===== src/rtl/bcdr_sop_detector_if.sv =====
// -----------------------------------------------------------------------------
// bcdr_sop_detector_if
// Signal bundle between the RX datapath / VIO and the burst SOP detector.
//   rx_data_in        RX parallel word, bit 0 received first
//   rx_valid_in       rx_data_in qualifier
//   BCDR_SOP          manual SOP level from VIO (already synchronised)
//   BCDR_sop_sel_vio  1 = manual SOP source, 0 = detected SOP source
//   BCDR_SOP_det_th   transitions-per-word threshold, 0 disables detection
//   sop_out           one-cycle SOP strobe
//   burst_active_out  detector is locked onto a burst
//   trans_count_out   transition count of the last valid word
//   sop_count_out     saturating count of sop_out pulses
// Modports: master = source side (datapath/VIO), slave = detector.
// -----------------------------------------------------------------------------
interface bcdr_sop_detector_if #(
  parameter int DATA_W = 64
);
  logic [DATA_W-1:0] rx_data_in;
  logic              rx_valid_in;
  logic              BCDR_SOP;
  logic              BCDR_sop_sel_vio;
  logic [6:0]        BCDR_SOP_det_th;
  logic              sop_out;
  logic              burst_active_out;
  logic [6:0]        trans_count_out;
  logic [15:0]       sop_count_out;

  modport master (
    output rx_data_in, rx_valid_in, BCDR_SOP, BCDR_sop_sel_vio, BCDR_SOP_det_th,
    input  sop_out, burst_active_out, trans_count_out, sop_count_out
  );

  modport slave (
    input  rx_data_in, rx_valid_in, BCDR_SOP, BCDR_sop_sel_vio, BCDR_SOP_det_th,
    output sop_out, burst_active_out, trans_count_out, sop_count_out
  );
endinterface


===== src/rtl/bcdr_sop_detector.sv =====
// -----------------------------------------------------------------------------
// bcdr_sop_detector
// Burst-mode start-of-packet detector for the PON upstream RX path. Counts bit
// transitions per word to spot the 1010 preamble, locks after QUAL_WORDS
// qualifying words, drops the burst after GAP_WORDS non-qualifying words, and
// muxes the detected SOP with a manual VIO SOP into a single-cycle strobe.
// Ports:
//   hb0_gtwiz_userclk_rx_usrclk2_int  RX user clock
//   hb_gtwiz_reset_rx_datapath_int    synchronous active-high reset
//   bus                               bcdr_sop_detector_if.slave bundle
// Pipeline: word at edge t -> trans_count_out at t -> det_sop at t+1 ->
//           sop_out at t+2.
// -----------------------------------------------------------------------------
module bcdr_sop_detector #(
  parameter int DATA_W     = 64,
  parameter int QUAL_WORDS = 4,
  parameter int GAP_WORDS  = 8
) (
  input  logic                      hb0_gtwiz_userclk_rx_usrclk2_int,
  input  logic                      hb_gtwiz_reset_rx_datapath_int,
  bcdr_sop_detector_if.slave        bus
);

  localparam int MAX_WORDS = (QUAL_WORDS > GAP_WORDS) ? QUAL_WORDS : GAP_WORDS;
  localparam int CNT_W     = $clog2(MAX_WORDS + 1);
  localparam logic [CNT_W-1:0] QUAL_CNT = CNT_W'(QUAL_WORDS);
  localparam logic [CNT_W-1:0] GAP_CNT  = CNT_W'(GAP_WORDS);

  typedef enum logic [1:0] {IDLE, QUALIFY, LOCKED} state_t;

  // ---------------------------------------------------------------------------
  // Stage 1: transition count
  // ---------------------------------------------------------------------------
  logic              prev_bit;
  logic              v1;
  logic [6:0]        tc_q;
  logic [DATA_W-1:0] diff;
  logic [6:0]        tc;

  // Each bit is compared with its predecessor; bit 0 with the last bit of the
  // previous valid word so preamble runs spanning word boundaries are counted.
  always_comb begin
    diff = bus.rx_data_in ^ {bus.rx_data_in[DATA_W-2:0], prev_bit};
    tc   = '0;
    for (int i = 0; i < DATA_W; i++) tc = tc + 7'(diff[i]);
  end

  // NOTE: clocked state uses non-blocking assignments so every register samples
  // pre-edge values and the simulation matches the synthesized flops.
  always_ff @(posedge hb0_gtwiz_userclk_rx_usrclk2_int) begin
    if (hb_gtwiz_reset_rx_datapath_int) begin
      prev_bit <= 1'b0;
      tc_q     <= '0;
      v1       <= 1'b0;
    end else begin
      v1 <= bus.rx_valid_in;
      if (bus.rx_valid_in) begin
        prev_bit <= bus.rx_data_in[DATA_W-1];
        tc_q     <= tc;
      end
    end
  end

  // ---------------------------------------------------------------------------
  // Stage 2: qualification FSM
  // ---------------------------------------------------------------------------
  state_t           state;
  logic [CNT_W-1:0] run;
  logic [CNT_W-1:0] gap;
  logic [6:0]       th_q;
  logic             det_sop;
  logic             burst;
  logic             qual;
  logic [CNT_W-1:0] run_inc;
  logic [CNT_W-1:0] gap_inc;

  assign qual    = (th_q != 7'd0) && (tc_q >= th_q);
  assign run_inc = run + 1'b1;
  assign gap_inc = gap + 1'b1;

  always_ff @(posedge hb0_gtwiz_userclk_rx_usrclk2_int) begin
    if (hb_gtwiz_reset_rx_datapath_int) begin
      state   <= IDLE;
      run     <= '0;
      gap     <= '0;
      th_q    <= '0;
      det_sop <= 1'b0;
      burst   <= 1'b0;
    end else begin
      // NOTE: det_sop is defaulted low every cycle so it can only ever be a
      // single-cycle pulse; each branch below only raises it.
      det_sop <= 1'b0;
      case (state)
        IDLE: begin
          // Threshold is only tracked while idle so a burst in progress is
          // judged against the value it started with.
          th_q <= bus.BCDR_SOP_det_th;
          if (v1 && qual) begin
            gap <= '0;
            if (QUAL_WORDS == 1) begin
              state   <= LOCKED;
              burst   <= 1'b1;
              det_sop <= 1'b1;
              run     <= '0;
            end else begin
              state <= QUALIFY;
              run   <= CNT_W'(1);
            end
          end
        end
        QUALIFY: begin
          if (v1) begin
            if (!qual) begin
              run   <= '0;
              state <= IDLE;
            end else if (run_inc == QUAL_CNT) begin
              run     <= '0;
              gap     <= '0;
              state   <= LOCKED;
              burst   <= 1'b1;
              det_sop <= 1'b1;
            end else begin
              run <= run_inc;
            end
          end
        end
        LOCKED: begin
          if (v1) begin
            if (qual) begin
              gap <= '0;
            end else if (gap_inc == GAP_CNT) begin
              gap   <= '0;
              state <= IDLE;
              burst <= 1'b0;
            end else begin
              gap <= gap_inc;
            end
          end
        end
        default: state <= IDLE;
      endcase
    end
  end

  // ---------------------------------------------------------------------------
  // Output mux and SOP counter
  // ---------------------------------------------------------------------------
  logic        sop_q;
  logic        sop_r;
  logic [15:0] sop_cnt;

  always_ff @(posedge hb0_gtwiz_userclk_rx_usrclk2_int) begin
    if (hb_gtwiz_reset_rx_datapath_int) begin
      sop_q   <= 1'b0;
      sop_r   <= 1'b0;
      sop_cnt <= '0;
    end else begin
      // Edge register runs regardless of the source select, so switching to
      // the manual source while BCDR_SOP is already high gives no pulse.
      sop_q <= bus.BCDR_SOP;
      sop_r <= bus.BCDR_sop_sel_vio ? (bus.BCDR_SOP & ~sop_q) : det_sop;
      if (sop_r && (sop_cnt != 16'hFFFF)) sop_cnt <= sop_cnt + 16'd1;
    end
  end

  assign bus.sop_out          = sop_r;
  assign bus.burst_active_out = burst;
  assign bus.trans_count_out  = tc_q;
  assign bus.sop_count_out    = sop_cnt;

endmodule

===== src/flat_wrapper.sv =====
// flat-port wrapper written by rule: the top's interface ports become plain ports
module bcdr_sop_detector_flat 
#(
  parameter int DATA_W     = 64,
  parameter int QUAL_WORDS = 4,
  parameter int GAP_WORDS  = 8
)
  (hb0_gtwiz_userclk_rx_usrclk2_int, hb_gtwiz_reset_rx_datapath_int, bus_rx_data_in, bus_rx_valid_in, bus_BCDR_SOP, bus_BCDR_sop_sel_vio, bus_BCDR_SOP_det_th, bus_sop_out, bus_burst_active_out, bus_trans_count_out, bus_sop_count_out);
  bcdr_sop_detector_if #(.DATA_W(DATA_W)) bus_i ();
  input  logic hb0_gtwiz_userclk_rx_usrclk2_int;
  input  logic hb_gtwiz_reset_rx_datapath_int;
  input wire logic [$bits(bus_i.rx_data_in)-1:0] bus_rx_data_in;
  input wire logic [$bits(bus_i.rx_valid_in)-1:0] bus_rx_valid_in;
  input wire logic [$bits(bus_i.BCDR_SOP)-1:0] bus_BCDR_SOP;
  input wire logic [$bits(bus_i.BCDR_sop_sel_vio)-1:0] bus_BCDR_sop_sel_vio;
  input wire logic [$bits(bus_i.BCDR_SOP_det_th)-1:0] bus_BCDR_SOP_det_th;
  output wire logic [$bits(bus_i.sop_out)-1:0] bus_sop_out;
  output wire logic [$bits(bus_i.burst_active_out)-1:0] bus_burst_active_out;
  output wire logic [$bits(bus_i.trans_count_out)-1:0] bus_trans_count_out;
  output wire logic [$bits(bus_i.sop_count_out)-1:0] bus_sop_count_out;
  assign bus_i.rx_data_in = bus_rx_data_in;
  assign bus_i.rx_valid_in = bus_rx_valid_in;
  assign bus_i.BCDR_SOP = bus_BCDR_SOP;
  assign bus_i.BCDR_sop_sel_vio = bus_BCDR_sop_sel_vio;
  assign bus_i.BCDR_SOP_det_th = bus_BCDR_SOP_det_th;
  assign bus_sop_out = bus_i.sop_out;
  assign bus_burst_active_out = bus_i.burst_active_out;
  assign bus_trans_count_out = bus_i.trans_count_out;
  assign bus_sop_count_out = bus_i.sop_count_out;
  bcdr_sop_detector #(.DATA_W(DATA_W), .QUAL_WORDS(QUAL_WORDS), .GAP_WORDS(GAP_WORDS)) u_core (.hb0_gtwiz_userclk_rx_usrclk2_int(hb0_gtwiz_userclk_rx_usrclk2_int), .hb_gtwiz_reset_rx_datapath_int(hb_gtwiz_reset_rx_datapath_int), .bus(bus_i));
endmodule

===== config.mk =====
export PLATFORM = asap7
export DESIGN_NAME = bcdr_sop_detector_flat
export DESIGN_NICKNAME = d
export VERILOG_FILES = /design/src/rtl/bcdr_sop_detector_if.sv /design/src/rtl/bcdr_sop_detector.sv /design/src/flat_wrapper.sv
export SDC_FILE = /design/constraint.sdc
export NUM_CORES = 1
export LEC_CHECK = 0
export CAP_MARGIN = 20
export CORE_MARGIN = 1.5
export CORE_UTILIZATION = 35
export CORNER = TC
export DETAILED_ROUTE_END_ITERATION = 6
export DONT_BUFFER_PORTS = 1
export GPL_ROUTABILITY_DRIVEN = 0
export MAX_ROUTING_LAYER = M5
export REMOVE_ABC_BUFFERS = 1
export SLEW_MARGIN = 20
export SYNTH_ARGS = -nofsm -noshare
export SYNTH_HDL_FRONTEND = slang
export SYNTH_SLANG_ARGS = --single-unit

===== constraint.sdc =====
# times in ps, capacitances in fF
create_clock -name hb0_gtwiz_userclk_rx_usrclk2_int -period 1180 [get_ports hb0_gtwiz_userclk_rx_usrclk2_int]
set_input_delay 59 -clock hb0_gtwiz_userclk_rx_usrclk2_int [delete_from_list [all_inputs] [get_ports hb0_gtwiz_userclk_rx_usrclk2_int]]
set_output_delay 59 -clock hb0_gtwiz_userclk_rx_usrclk2_int [all_outputs]
set_load 1 [all_outputs]

==> flow_metrics.tcl, run 1 <==
set metrics [dict create \
    fill_cells 875 \
    synth_ff_type "DFFHQNx1" \
    drt-pass1-iter-count 4 \
    period_share_pct 74.8 \
    cts_resized 0 \
    cp.required_ps 1235 \
    max_freq_mhz 1130 \
    synthTopCellsByArea "DFFHQNx1 21%, XOR2x2 17%, FAx1 16%, INVx1 8.4%, XNOR2x2 4.8%" \
    relSlewSlack_pct 61.6 \
    synth.avg_cell_area_sq_um 0.125 \
    cts_made_buffers 5 \
    synth-simple-area-share_pct 16.9 \
    cp_top_family "adder cells" \
    overflow 0 \
    yosysTopAreaCell "DFFHQNx1" \
    cp.arrival_ps 938 \
    critPathSlowestCell "FAx1" \
    finalCriticalPeriod_ps 883 \
    hp-class "input port to flip-flop" \
    grt_pass1_vias 3961 \
    grt_max_degree 35 \
    tns_ps 0 \
    clock_latency_ps 58 \
    cp_max_fo 6 \
    synth_compound_area_share_pct 12.5 \
    cpMostUsedCell "FAx1" \
    wl_per_cell_microns 2.01 \
    n_antenna_cell 0 \
    die_w_microns 16.4 \
    core_sq_um 177 \
    netlist_area_sq_um 63.1 \
    cts.clk_slew.worst_paths_ps 26 \
    drt_wl_total_microns 1220 \
    rsz0062_at_grt "no" \
    worstSetupStartpointType "flip-flop" \
    root_buffer "BUFx4" \
    ys_seq_area_share_pct 21.3 \
    synth_common_cells "121 x INVx1, 66 x XOR2x2, 51 x FAx1" \
    wl_m2_microns 408 \
    finalSetupViolations 0 \
    slowest_delay_ps 79 \
    viasPerCell 6.44 \
    start_util_pct 35.6 \
    dieArea_sq_um 270 \
    postCtsSetupBuffers 0 \
    async_flop_share_pct 0 \
    vias 3908 \
    synthXorXnorAreaFrac_pct 22.2 \
    hold_viol 0 \
    grt_pass1_wl_microns 1920 \
    clock_skew_ps 3.56 \
    portBuffers 0 \
    syn_inst 506 \
    yosysMostFrequentCell "INVx1" \
    drc 0 \
    drv_slew 0 \
    wl_m3_microns 596 \
    final_cells 607 \
    synth.distinct_cells 35 \
    cts_buffer_depth 2 \
    synth_seq_cells 46 \
    track_usage_pct 7.25 \
    m4WireLength_microns 162 \
    io_pins 101 \
    antenna_left 0 \
    chipHeight_microns 16.4 \
    cts_tree "built" \
    worst_pin_slew_ps 123 \
    maxCapViolations 0 \
    synth_top_area_share_pct 21.3 \
    dp_cells 597 \
    drive_above_1_share_pct 33.4 \
    drt_iter0_markers 104 \
    nets 635 \
    hpwlAfterDp_microns 1090 \
    area_growth_pct 5.54 \
    htree_levels 2 \
    criticalPathCategory "flip-flop to flip-flop" \
    critPathBufInv 6 \
    end_kind "flip-flop" \
    cts.sinks 46 \
    synth_comb_area_leader "XOR/XNOR gates" \
    synth_fa_ha_area_share_pct 17.5 \
    rows 49 \
    critical_path.cell_chain "XNOR2x2, XNOR2x2, FAx1, INVx1, FAx1, XNOR2x2, XNOR2x2, FAx1, INVx1, FAx1, INVx1, FAx1, INVx1, FAx1, INVx1, FAx1, INVx1, FAx1, MAJx2, MAJx2, XNOR2x2, XNOR2x2, OA211x2" \
    yosysWarnings 1 \
    status "completed" \
]
==> worst paths after layout <==
check        slack, ps                                startpoint                                          to  cells past startpoint
min reg2reg         57  u_core.bus.sop_count_out[7]$_SDFFE_PP0P_    u_core.bus.sop_count_out[7]$_SDFFE_PP0P_                      1
min                  4                           bus_rx_valid_in                        u_core.v1$_SDFF_PP0_                      1
max reg2reg        297              u_core.prev_bit$_SDFFE_PP0P_  u_core.bus.trans_count_out[4]$_SDFFE_PP0P_                     23
max                297              u_core.prev_bit$_SDFFE_PP0P_  u_core.bus.trans_count_out[4]$_SDFFE_PP0P_                     23
==> state kept, by name (all words and copies together), names as in the netlist <==
name                         flops
u_core.bus.burst_active_out      1
u_core.bus.sop_count_out        16
u_core.bus.sop_out               1
u_core.bus.trans_count_out       7
u_core.det_sop                   1
u_core.gap                       4
u_core.prev_bit                  1
u_core.run                       4
u_core.sop_q                     1
u_core.state                     2
u_core.th_q                      7
u_core.v1                        1
==> through the flow <==
| step | util (%) | hold WS (ps) | instance area (sq um) | setup slack (ps) |
|---|---|---|---|---|
| after floorplan | - | 53.7 | 62.5 | 307 |
| after global placement | 37.0 | 55.7 | 65.5 | 275 |
| after detailed placement | 37.0 | 55.9 | 65.5 | 253 |
| after CTS | 37.6 | 2.00 | 66.6 | 294 |
| after global routing | 37.6 | 0.807 | 66.6 | 253 |
| final | 37.6 | 4.07 | 66.6 | 297 |
==> cells by family (layout without fill, tap and decap cells) <==
logic type | after synthesis | count (layout)
buf+inv | 133 | 136
simple gates | 115 | 115
compound gates | 69 | 69
xor+xnor | 87 | 87
flops | 46 | 46
fa+ha+maj | 56 | 56
==> cell usage in the layout (no fill, tap or decap), types with 3 or more instances in the layout <==
| cell type | netlist | layout |
|---|---|---|
| AND2x2 | 13 | 13 |
| AND3x1 | 18 | 18 |
| AND3x2 | 3 | 3 |
| AND4x1 | 5 | 5 |
| AO21x1 | 14 | 14 |
| AO22x1 | 4 | 4 |
| AO32x1 | 3 | 3 |
| AOI21x1 | 7 | 7 |
| BUFx4 | 0 | 5 |
| DFFHQNx1 | 46 | 46 |
| FAx1 | 51 | 51 |
| INVx1 | 121 | 121 |
| INVx2 | 4 | 4 |
| MAJx2 | 5 | 5 |
| NAND2x1 | 19 | 19 |
| NOR2x1 | 10 | 10 |
| OA211x2 | 18 | 18 |
| OA21x2 | 9 | 9 |
| OAI21x1 | 6 | 6 |
| OR2x2 | 18 | 18 |
| OR3x1 | 14 | 14 |
| OR4x1 | 6 | 6 |
| OR5x1 | 5 | 5 |
| XNOR2x2 | 19 | 19 |
| XOR2x2 | 66 | 66 |
==> cell type report <==
| cell class | instances | area (sq um) | share of cell area, % |
|---|---|---|---|
| clock inverter | 1 | 0.0729 | 0.109 |
| inverter | 125 | 5.53 | 8.30 |
| clock buffer | 7 | 0.919 | 1.38 |
| sequential | 46 | 13.4 | 20.1 |
| timing repair buffer | 3 | 0.233 | 0.350 |
| multi-input combinational | 327 | 43.6 | 65.4 |
| tap | 98 | 2.86 | 4.29 |
==> routing by layer <==
| metal | GRT usage (%) | vias up | share of wire (%) |
|---|---|---|---|
| M4 | 3.38 | 45 | 13 |
| M6 | - | 0 | 0 |
| M7 | - | - | 0 |
| M5 | 1.55 | 0 | 4.4 |
| M2 | 10.6 | 2162 | 33 |
| M1 | - | 1474 | - |
| M3 | 11.6 | 227 | 49 |
==> timing repair <==
action / 4_1_cts / 5_1_grt
hold endpoints to repair: 6 / 0
setup endpoints to repair: 0 / 0
hold buffers: 2 / 0
Power of run 1 is not shown: default switching activity piles up to over one toggle a cycle in this logic, so the estimate is an artifact.
==> run 2, diff against run 1 <==
--- a/config.mk
+++ b/config.mk
@@ -5,6 +5,7 @@
 export SDC_FILE = /design/constraint.sdc
 export NUM_CORES = 1
 export LEC_CHECK = 0
+export ABC_AREA = 1
 export CAP_MARGIN = 20
 export CORE_MARGIN = 1.5
 export CORE_UTILIZATION = 35
==> constraint.sdc (replaced) <==
# times in ps, capacitances in fF
create_clock -name hb0_gtwiz_userclk_rx_usrclk2_int -period 760 [get_ports hb0_gtwiz_userclk_rx_usrclk2_int]
set_input_delay 38 -clock hb0_gtwiz_userclk_rx_usrclk2_int [delete_from_list [all_inputs] [get_ports hb0_gtwiz_userclk_rx_usrclk2_int]]
set_output_delay 38 -clock hb0_gtwiz_userclk_rx_usrclk2_int [all_outputs]
set_load 1 [all_outputs]
==> run 2 against run 1 <==
Against the previous run:
- via count grew 9.9%
- highest routed layer unchanged
- hold slack gained 2.7 ps
- synthesized cell count up 9.1%
- critical path type unchanged
- first-iteration DRC count shrank 44%
- critical path depth increased by 2
- die area grew 4.6%
- clock skew increased by 0.068 ps
- core utilization is 2.7 points higher
- wire length up 2.0%
- sequential cell count unchanged
- synthesized area increased by 5.6%
- critical endpoint is now u_core.bus.trans_count_out[5]$_SDFFE_PP0P_
==> flow_metrics.tcl, run 2 <==
set metrics [dict create \
    status "completed" \
    root_buffer "BUFx4" \
    period_share_pct 99.4 \
    n_antenna_cell 0 \
    reg2reg_slack_ps 5 \
    critPathSlowestCell "DFFHQNx1" \
    yosysMostFrequentCell "INVx1" \
    drt_wl_total_microns 1250 \
    grt_max_degree 17 \
    slowest_delay_ps 61 \
    cts_made_buffers 5 \
    core_sq_um 186 \
    tns_ps 0 \
    dieArea_sq_um 282 \
    synth.avg_cell_area_sq_um 0.121 \
    criticalPathCategory "flip-flop to flip-flop" \
    clock_latency_ps 59 \
    antenna_left 0 \
    cp_max_fo 2 \
    final_util_pct 40.3 \
    io_pins 101 \
    dp_cells 657 \
    area_growth_pct 12.3 \
    synth_ff_type "DFFHQNx1" \
    yosysTopAreaCell "DFFHQNx1" \
    rows 50 \
    layout_common_cells "142 x INVx1, 75 x XOR2x2, 51 x FAx1" \
    wl_per_cell_microns 1.75 \
    max_freq_mhz 1320 \
    drive_above_1_share_pct 33.1 \
    drv_slew 0 \
    cts_resized 0 \
    hpwlAfterDp_microns 1080 \
    synth_common_cells "142 x INVx1, 75 x XOR2x2, 51 x FAx1" \
    rsz0062_at_grt "yes" \
    synth_seq_cells 46 \
    track_usage_pct 7.25 \
    finalCriticalPeriod_ps 755 \
    nets 740 \
    cts.clk_slew.worst_paths_ps 27 \
    clock_skew_ps 3.63 \
    vias 4295 \
    cts_tree "built" \
    syn_inst 552 \
    cp.required_ps 810 \
    layout_commonest_cell "INVx1" \
    cpMostUsedCell "INVx1" \
    relSlewSlack_pct 58.5 \
    hp-class "input port to flip-flop" \
    place_area_sq_um 70.2 \
    htree_levels 2 \
    netlist_area_sq_um 66.7 \
    cts.sinks 46 \
    final_cells 714 \
    die_w_microns 16.8 \
    ys_seq_area_share_pct 20.1 \
    synth.distinct_cells 32 \
    portBuffers 0 \
    fill_cells 923 \
    grt_pass1_vias 4486 \
    design_area_sq_um 74.9 \
    async_flop_share_pct 0 \
    chipHeight_microns 16.8 \
    drt_iter0_markers 58 \
    synth_top_area_share_pct 20.1 \
    start_util_pct 35.9 \
    end_kind "flip-flop" \
    finalSetupViolations 0 \
    grt_pass1_wl_microns 2050 \
    drt-pass1-iter-count 3 \
    cts_buffer_depth 2 \
    largest_reg_flops 16 \
    drc 0 \
    viasPerCell 6.02 \
    worst_pin_slew_ps 133 \
    postCtsSetupBuffers 0 \
    worstSetupStartpointType "flip-flop" \
    maxCapViolations 0 \
    yosysWarnings 1 \
    overflow 0 \
    hold_viol 0 \
    synthTopCellsByArea "DFFHQNx1 20%, XOR2x2 18%, FAx1 16%, INVx1 9.3%, AOI21x1 5.4%" \
    cp.arrival_ps 805 \
]
-- run 2: logic make-up (layout without fill, tap and decap cells) --
| kind of cell | Yosys count | count (layout) | synth area share (%) |
|---|---|---|---|
| AOI/OAI and AO/OA | 106 | 106 | 17.6 |
| xor gates and xnor gates | 81 | 81 | 19.5 |
| adders and majority gates | 51 | 51 | 15.6 |
| buffers and inverters | 151 | 213 | 10.4 |
| DFF | 46 | 46 | 20.1 |
| and+or+nand+nor | 117 | 117 | 16.8 |
-- run 2: worst paths after layout --
| path | startpoint | to | cells past startpoint |
|---|---|---|---|
| setup / recovery | u_core.prev_bit$_SDFFE_PP0P_ | u_core.bus.trans_count_out[5]$_SDFFE_PP0P_ | 25 |
| hold / removal | bus_BCDR_sop_sel_vio | u_core.bus.sop_out$_SDFF_PP0_ | 3 |
| setup reg to reg | u_core.prev_bit$_SDFFE_PP0P_ | u_core.bus.trans_count_out[5]$_SDFFE_PP0P_ | 25 |
| hold reg to reg | u_core.bus.sop_count_out[3]$_SDFFE_PP0P_ | u_core.bus.sop_count_out[3]$_SDFFE_PP0P_ | 1 |
-- run 2: repair_timing --
action                     in CTS  in global routing
hold endpoints to repair       32                  0
setup endpoints to repair       0                  6
hold buffers                   49                  0
-- run 2: through the flow --
stage               hold WS (ps)  setup WS [ps]
finish                      6.80           4.57
global route                2.98          -45.7
detailed placement          36.0          -52.2
floorplan                   32.7          -13.3
CTS                         4.72        0.00144
global placement            36.3          -45.5
-- run 2: critical path: cells and delay by family (launching register included) --
kind,cells,cell delay (ps)
adder cells (fa/ha/maj),8,320
buffers and inverters,9,162
XOR/XNOR,3,101
AO/OA/AOI/OAI,5,100
flip-flops,1,61
-- run 2: layer usage --
layer	vias to the layer above	GRT usage, %	routed length (microns)
M1	1668	-	-
M2	2358	10.3	407
M3	216	11.6	617
M4	53	3.31	157
M5	0	1.95	64
M6	0	-	0
M7	-	-	0
-- run 2: cell type report --
type | count | area (sq um) | area share (%)
Clock buffer | 7 | 1.02 | 1.36
Clock inverter | 1 | 0.0729 | 0.0974
Sequential cell | 46 | 13.4 | 17.9
Tap cell | 100 | 2.92 | 3.90
Multi-Input combinational cell | 355 | 46.3 | 61.9
Timing Repair Buffer | 60 | 4.71 | 6.29
Inverter | 145 | 6.40 | 8.55
Power of run 2 is left out for the same reason.
==> run 3, diff against run 2 <==
--- a/config.mk
+++ b/config.mk
@@ -15,6 +15,7 @@
 export GPL_ROUTABILITY_DRIVEN = 0
 export MAX_ROUTING_LAYER = M5
 export REMOVE_ABC_BUFFERS = 1
+export SETUP_SLACK_MARGIN = 15.0
 export SLEW_MARGIN = 20
 export SYNTH_ARGS = -nofsm -noshare
 export SYNTH_HDL_FRONTEND = slang
==> constraint.sdc (replaced) <==
# times in ps, capacitances in fF
create_clock -name hb0_gtwiz_userclk_rx_usrclk2_int -period 720 [get_ports hb0_gtwiz_userclk_rx_usrclk2_int]
set_input_delay 36 -clock hb0_gtwiz_userclk_rx_usrclk2_int [delete_from_list [all_inputs] [get_ports hb0_gtwiz_userclk_rx_usrclk2_int]]
set_output_delay 36 -clock hb0_gtwiz_userclk_rx_usrclk2_int [all_outputs]
set_load 1 [all_outputs]
==> run 3 against run 2 <==
Against the previous run:
- the run now ends with hold timing, setup timing unresolved
- hold slack worse by 40 ps
- die area is the same
- cell count rose by 0.56%
- highest routed layer unchanged
==> flow_metrics.tcl, run 3 (synthesized netlist as in run 2, its figures left out) <==
set metrics [dict create \
    status "complete, but fails checks" \
    violations "hold timing, setup timing" \
    grt_max_degree 17 \
    die_w_microns 16.8 \
    layout_common_cells "141 x INVx1, 75 x XOR2x2, 51 x FAx1" \
    grt_pass1_vias 4464 \
    cts.sinks 46 \
    chipHeight_microns 16.8 \
    rows 50 \
    dieArea_sq_um 282 \
    final_util_pct 40.5 \
    cts_made_buffers 5 \
    place_area_sq_um 70.5 \
    overflow 0 \
    cp_max_fo 2 \
    end_kind "flip-flop" \
    drv_slew 0 \
    drt_wl_total_microns 1220 \
    crit_start "u_core.prev_bit$_SDFFE_PP0P_" \
    drc 0 \
    io_pins 101 \
    maxCapViolations 0 \
    htree_levels 2 \
    largest_reg_flops 16 \
    layout_commonest_cell "INVx1" \
    reg2reg_slack_ps -22 \
    whs_ps -33.1 \
    wl_per_cell_microns 1.69 \
    hold_viol 5 \
    rsz0062_at_grt "yes" \
    drt_iter0_markers 66 \
    finalCriticalPeriod_ps 742 \
    layout_setup_ws_ps -21.9 \
    grt_pass1_wl_microns 2010 \
    root_buffer "BUFx4" \
    max_freq_mhz 1350 \
    cp.required_ps 771 \
    crit_end "u_core.bus.trans_count_out[5]$_SDFFE_PP0P_" \
    cts_buffer_depth 2 \
    core_sq_um 186 \
    worst_pin_slew_ps 130 \
    nets 744 \
    antenna_left 0 \
    relSlewSlack_pct 59.5 \
    clock_skew_ps 3.86 \
    cts.clk_slew.worst_paths_ps 29 \
    cp.arrival_ps 793 \
    portBuffers 0 \
    rr_endpoint "u_core.bus.trans_count_out[5]$_SDFFE_PP0P_" \
    track_usage_pct 7.07 \
    hpwlAfterDp_microns 1060 \
    worstSetupStartpointType "flip-flop" \
    cts_tree "built" \
    n_antenna_cell 0 \
    hp-class "input port to flip-flop" \
    viasPerCell 5.89 \
    tns_ps -32.6 \
    drt-pass1-iter-count 2 \
    ff2ff_path_depth 24 \
    cts_hold_buffers 48 \
    period_share_pct 103 \
    clock_latency_ps 60 \
    criticalPathCategory "flip-flop to flip-flop" \
    drive_above_1_share_pct 33.7 \
    start_util_pct 35.9 \
    vias 4228 \
    finalSetupViolations 4 \
    reg2reg_from "u_core.prev_bit$_SDFFE_PP0P_" \
    area_growth_pct 12.9 \
    design_area_sq_um 75.3 \
]
## run 3: worst min-delay path by stage
stage,from,to,slack (ps),cells after the start
floorplan,hb_gtwiz_reset_rx_datapath_int,u_core.bus.burst_active_out$_SDFFE_PP0P_,31,1
global placement,bus_rx_valid_in,u_core.bus.trans_count_out[0]$_SDFFE_PP0P_,34,1
detailed placement,bus_rx_valid_in,u_core.bus.trans_count_out[0]$_SDFFE_PP0P_,34,1
CTS,bus_rx_valid_in,u_core.bus.trans_count_out[5]$_SDFFE_PP0P_,-35,1
global route,bus_rx_valid_in,u_core.bus.trans_count_out[1]$_SDFFE_PP0P_,-38,1
finish,bus_rx_valid_in,u_core.bus.trans_count_out[1]$_SDFFE_PP0P_,-33,1
## run 3: layer usage
| layer | global-route usage [%] | wire (microns) |
|---|---|---|
| M2 | 10.1 | 404 |
| M3 | 11.1 | 585 |
| M4 | 3.39 | 162 |
| M5 | 1.96 | 63 |
| M6 | - | 0 |
| M7 | - | 0 |
## run 3: final cells by class
type / count / area [sq um]
clock inverters: 1 / 0.0729
clock buffers: 7 / 1.02
repair buffers: 64 / 5.10
flip-flops and latches: 46 / 13.4
well taps: 100 / 2.92
multi-input cells: 355 / 46.3
inverters: 145 / 6.42
fillers: 918 / 111
## run 3: worst max-delay path, cell delays in order, from the launching register on
cell	delay, ps
DFFHQNx1	61
XOR2x2	34
XOR2x2	36
FAx1	17
INVx1	18
FAx1	42
INVx1	18
AND2x2	26
NAND2x1	15
OA21x2	24
XOR2x2	29
FAx1	58
INVx1	20
FAx1	39
INVx1	19
FAx1	51
INVx1	19
FAx1	50
OR2x2	31
OA21x2	18
AO21x1	23
OA21x2	25
OAI21x1	17
XOR2x2	30
AOI21x1	11
## run 3: through the flow
step	worst slack, ps	hold WS, ps	cells
2_1_floorplan	-51.3	30.7	546
3_5_place_dp	-91.8	34.3	661
5_1_grt	-71.3	-37.8	718
4_1_cts	-35.2	-35.3	717
3_3_place_gp	-82.9	34.4	658
6_report	-21.9	-33.1	718
## run 3: what timing repair did
item	CTS	global route
setup endpoints to repair	5	7
gates resized for setup	0	2
setup buffers	1	2
pin swaps	11	13
endpoints found under the hold margin	32	5
cloned	0	0
Power of run 3 is left out for the same reason.
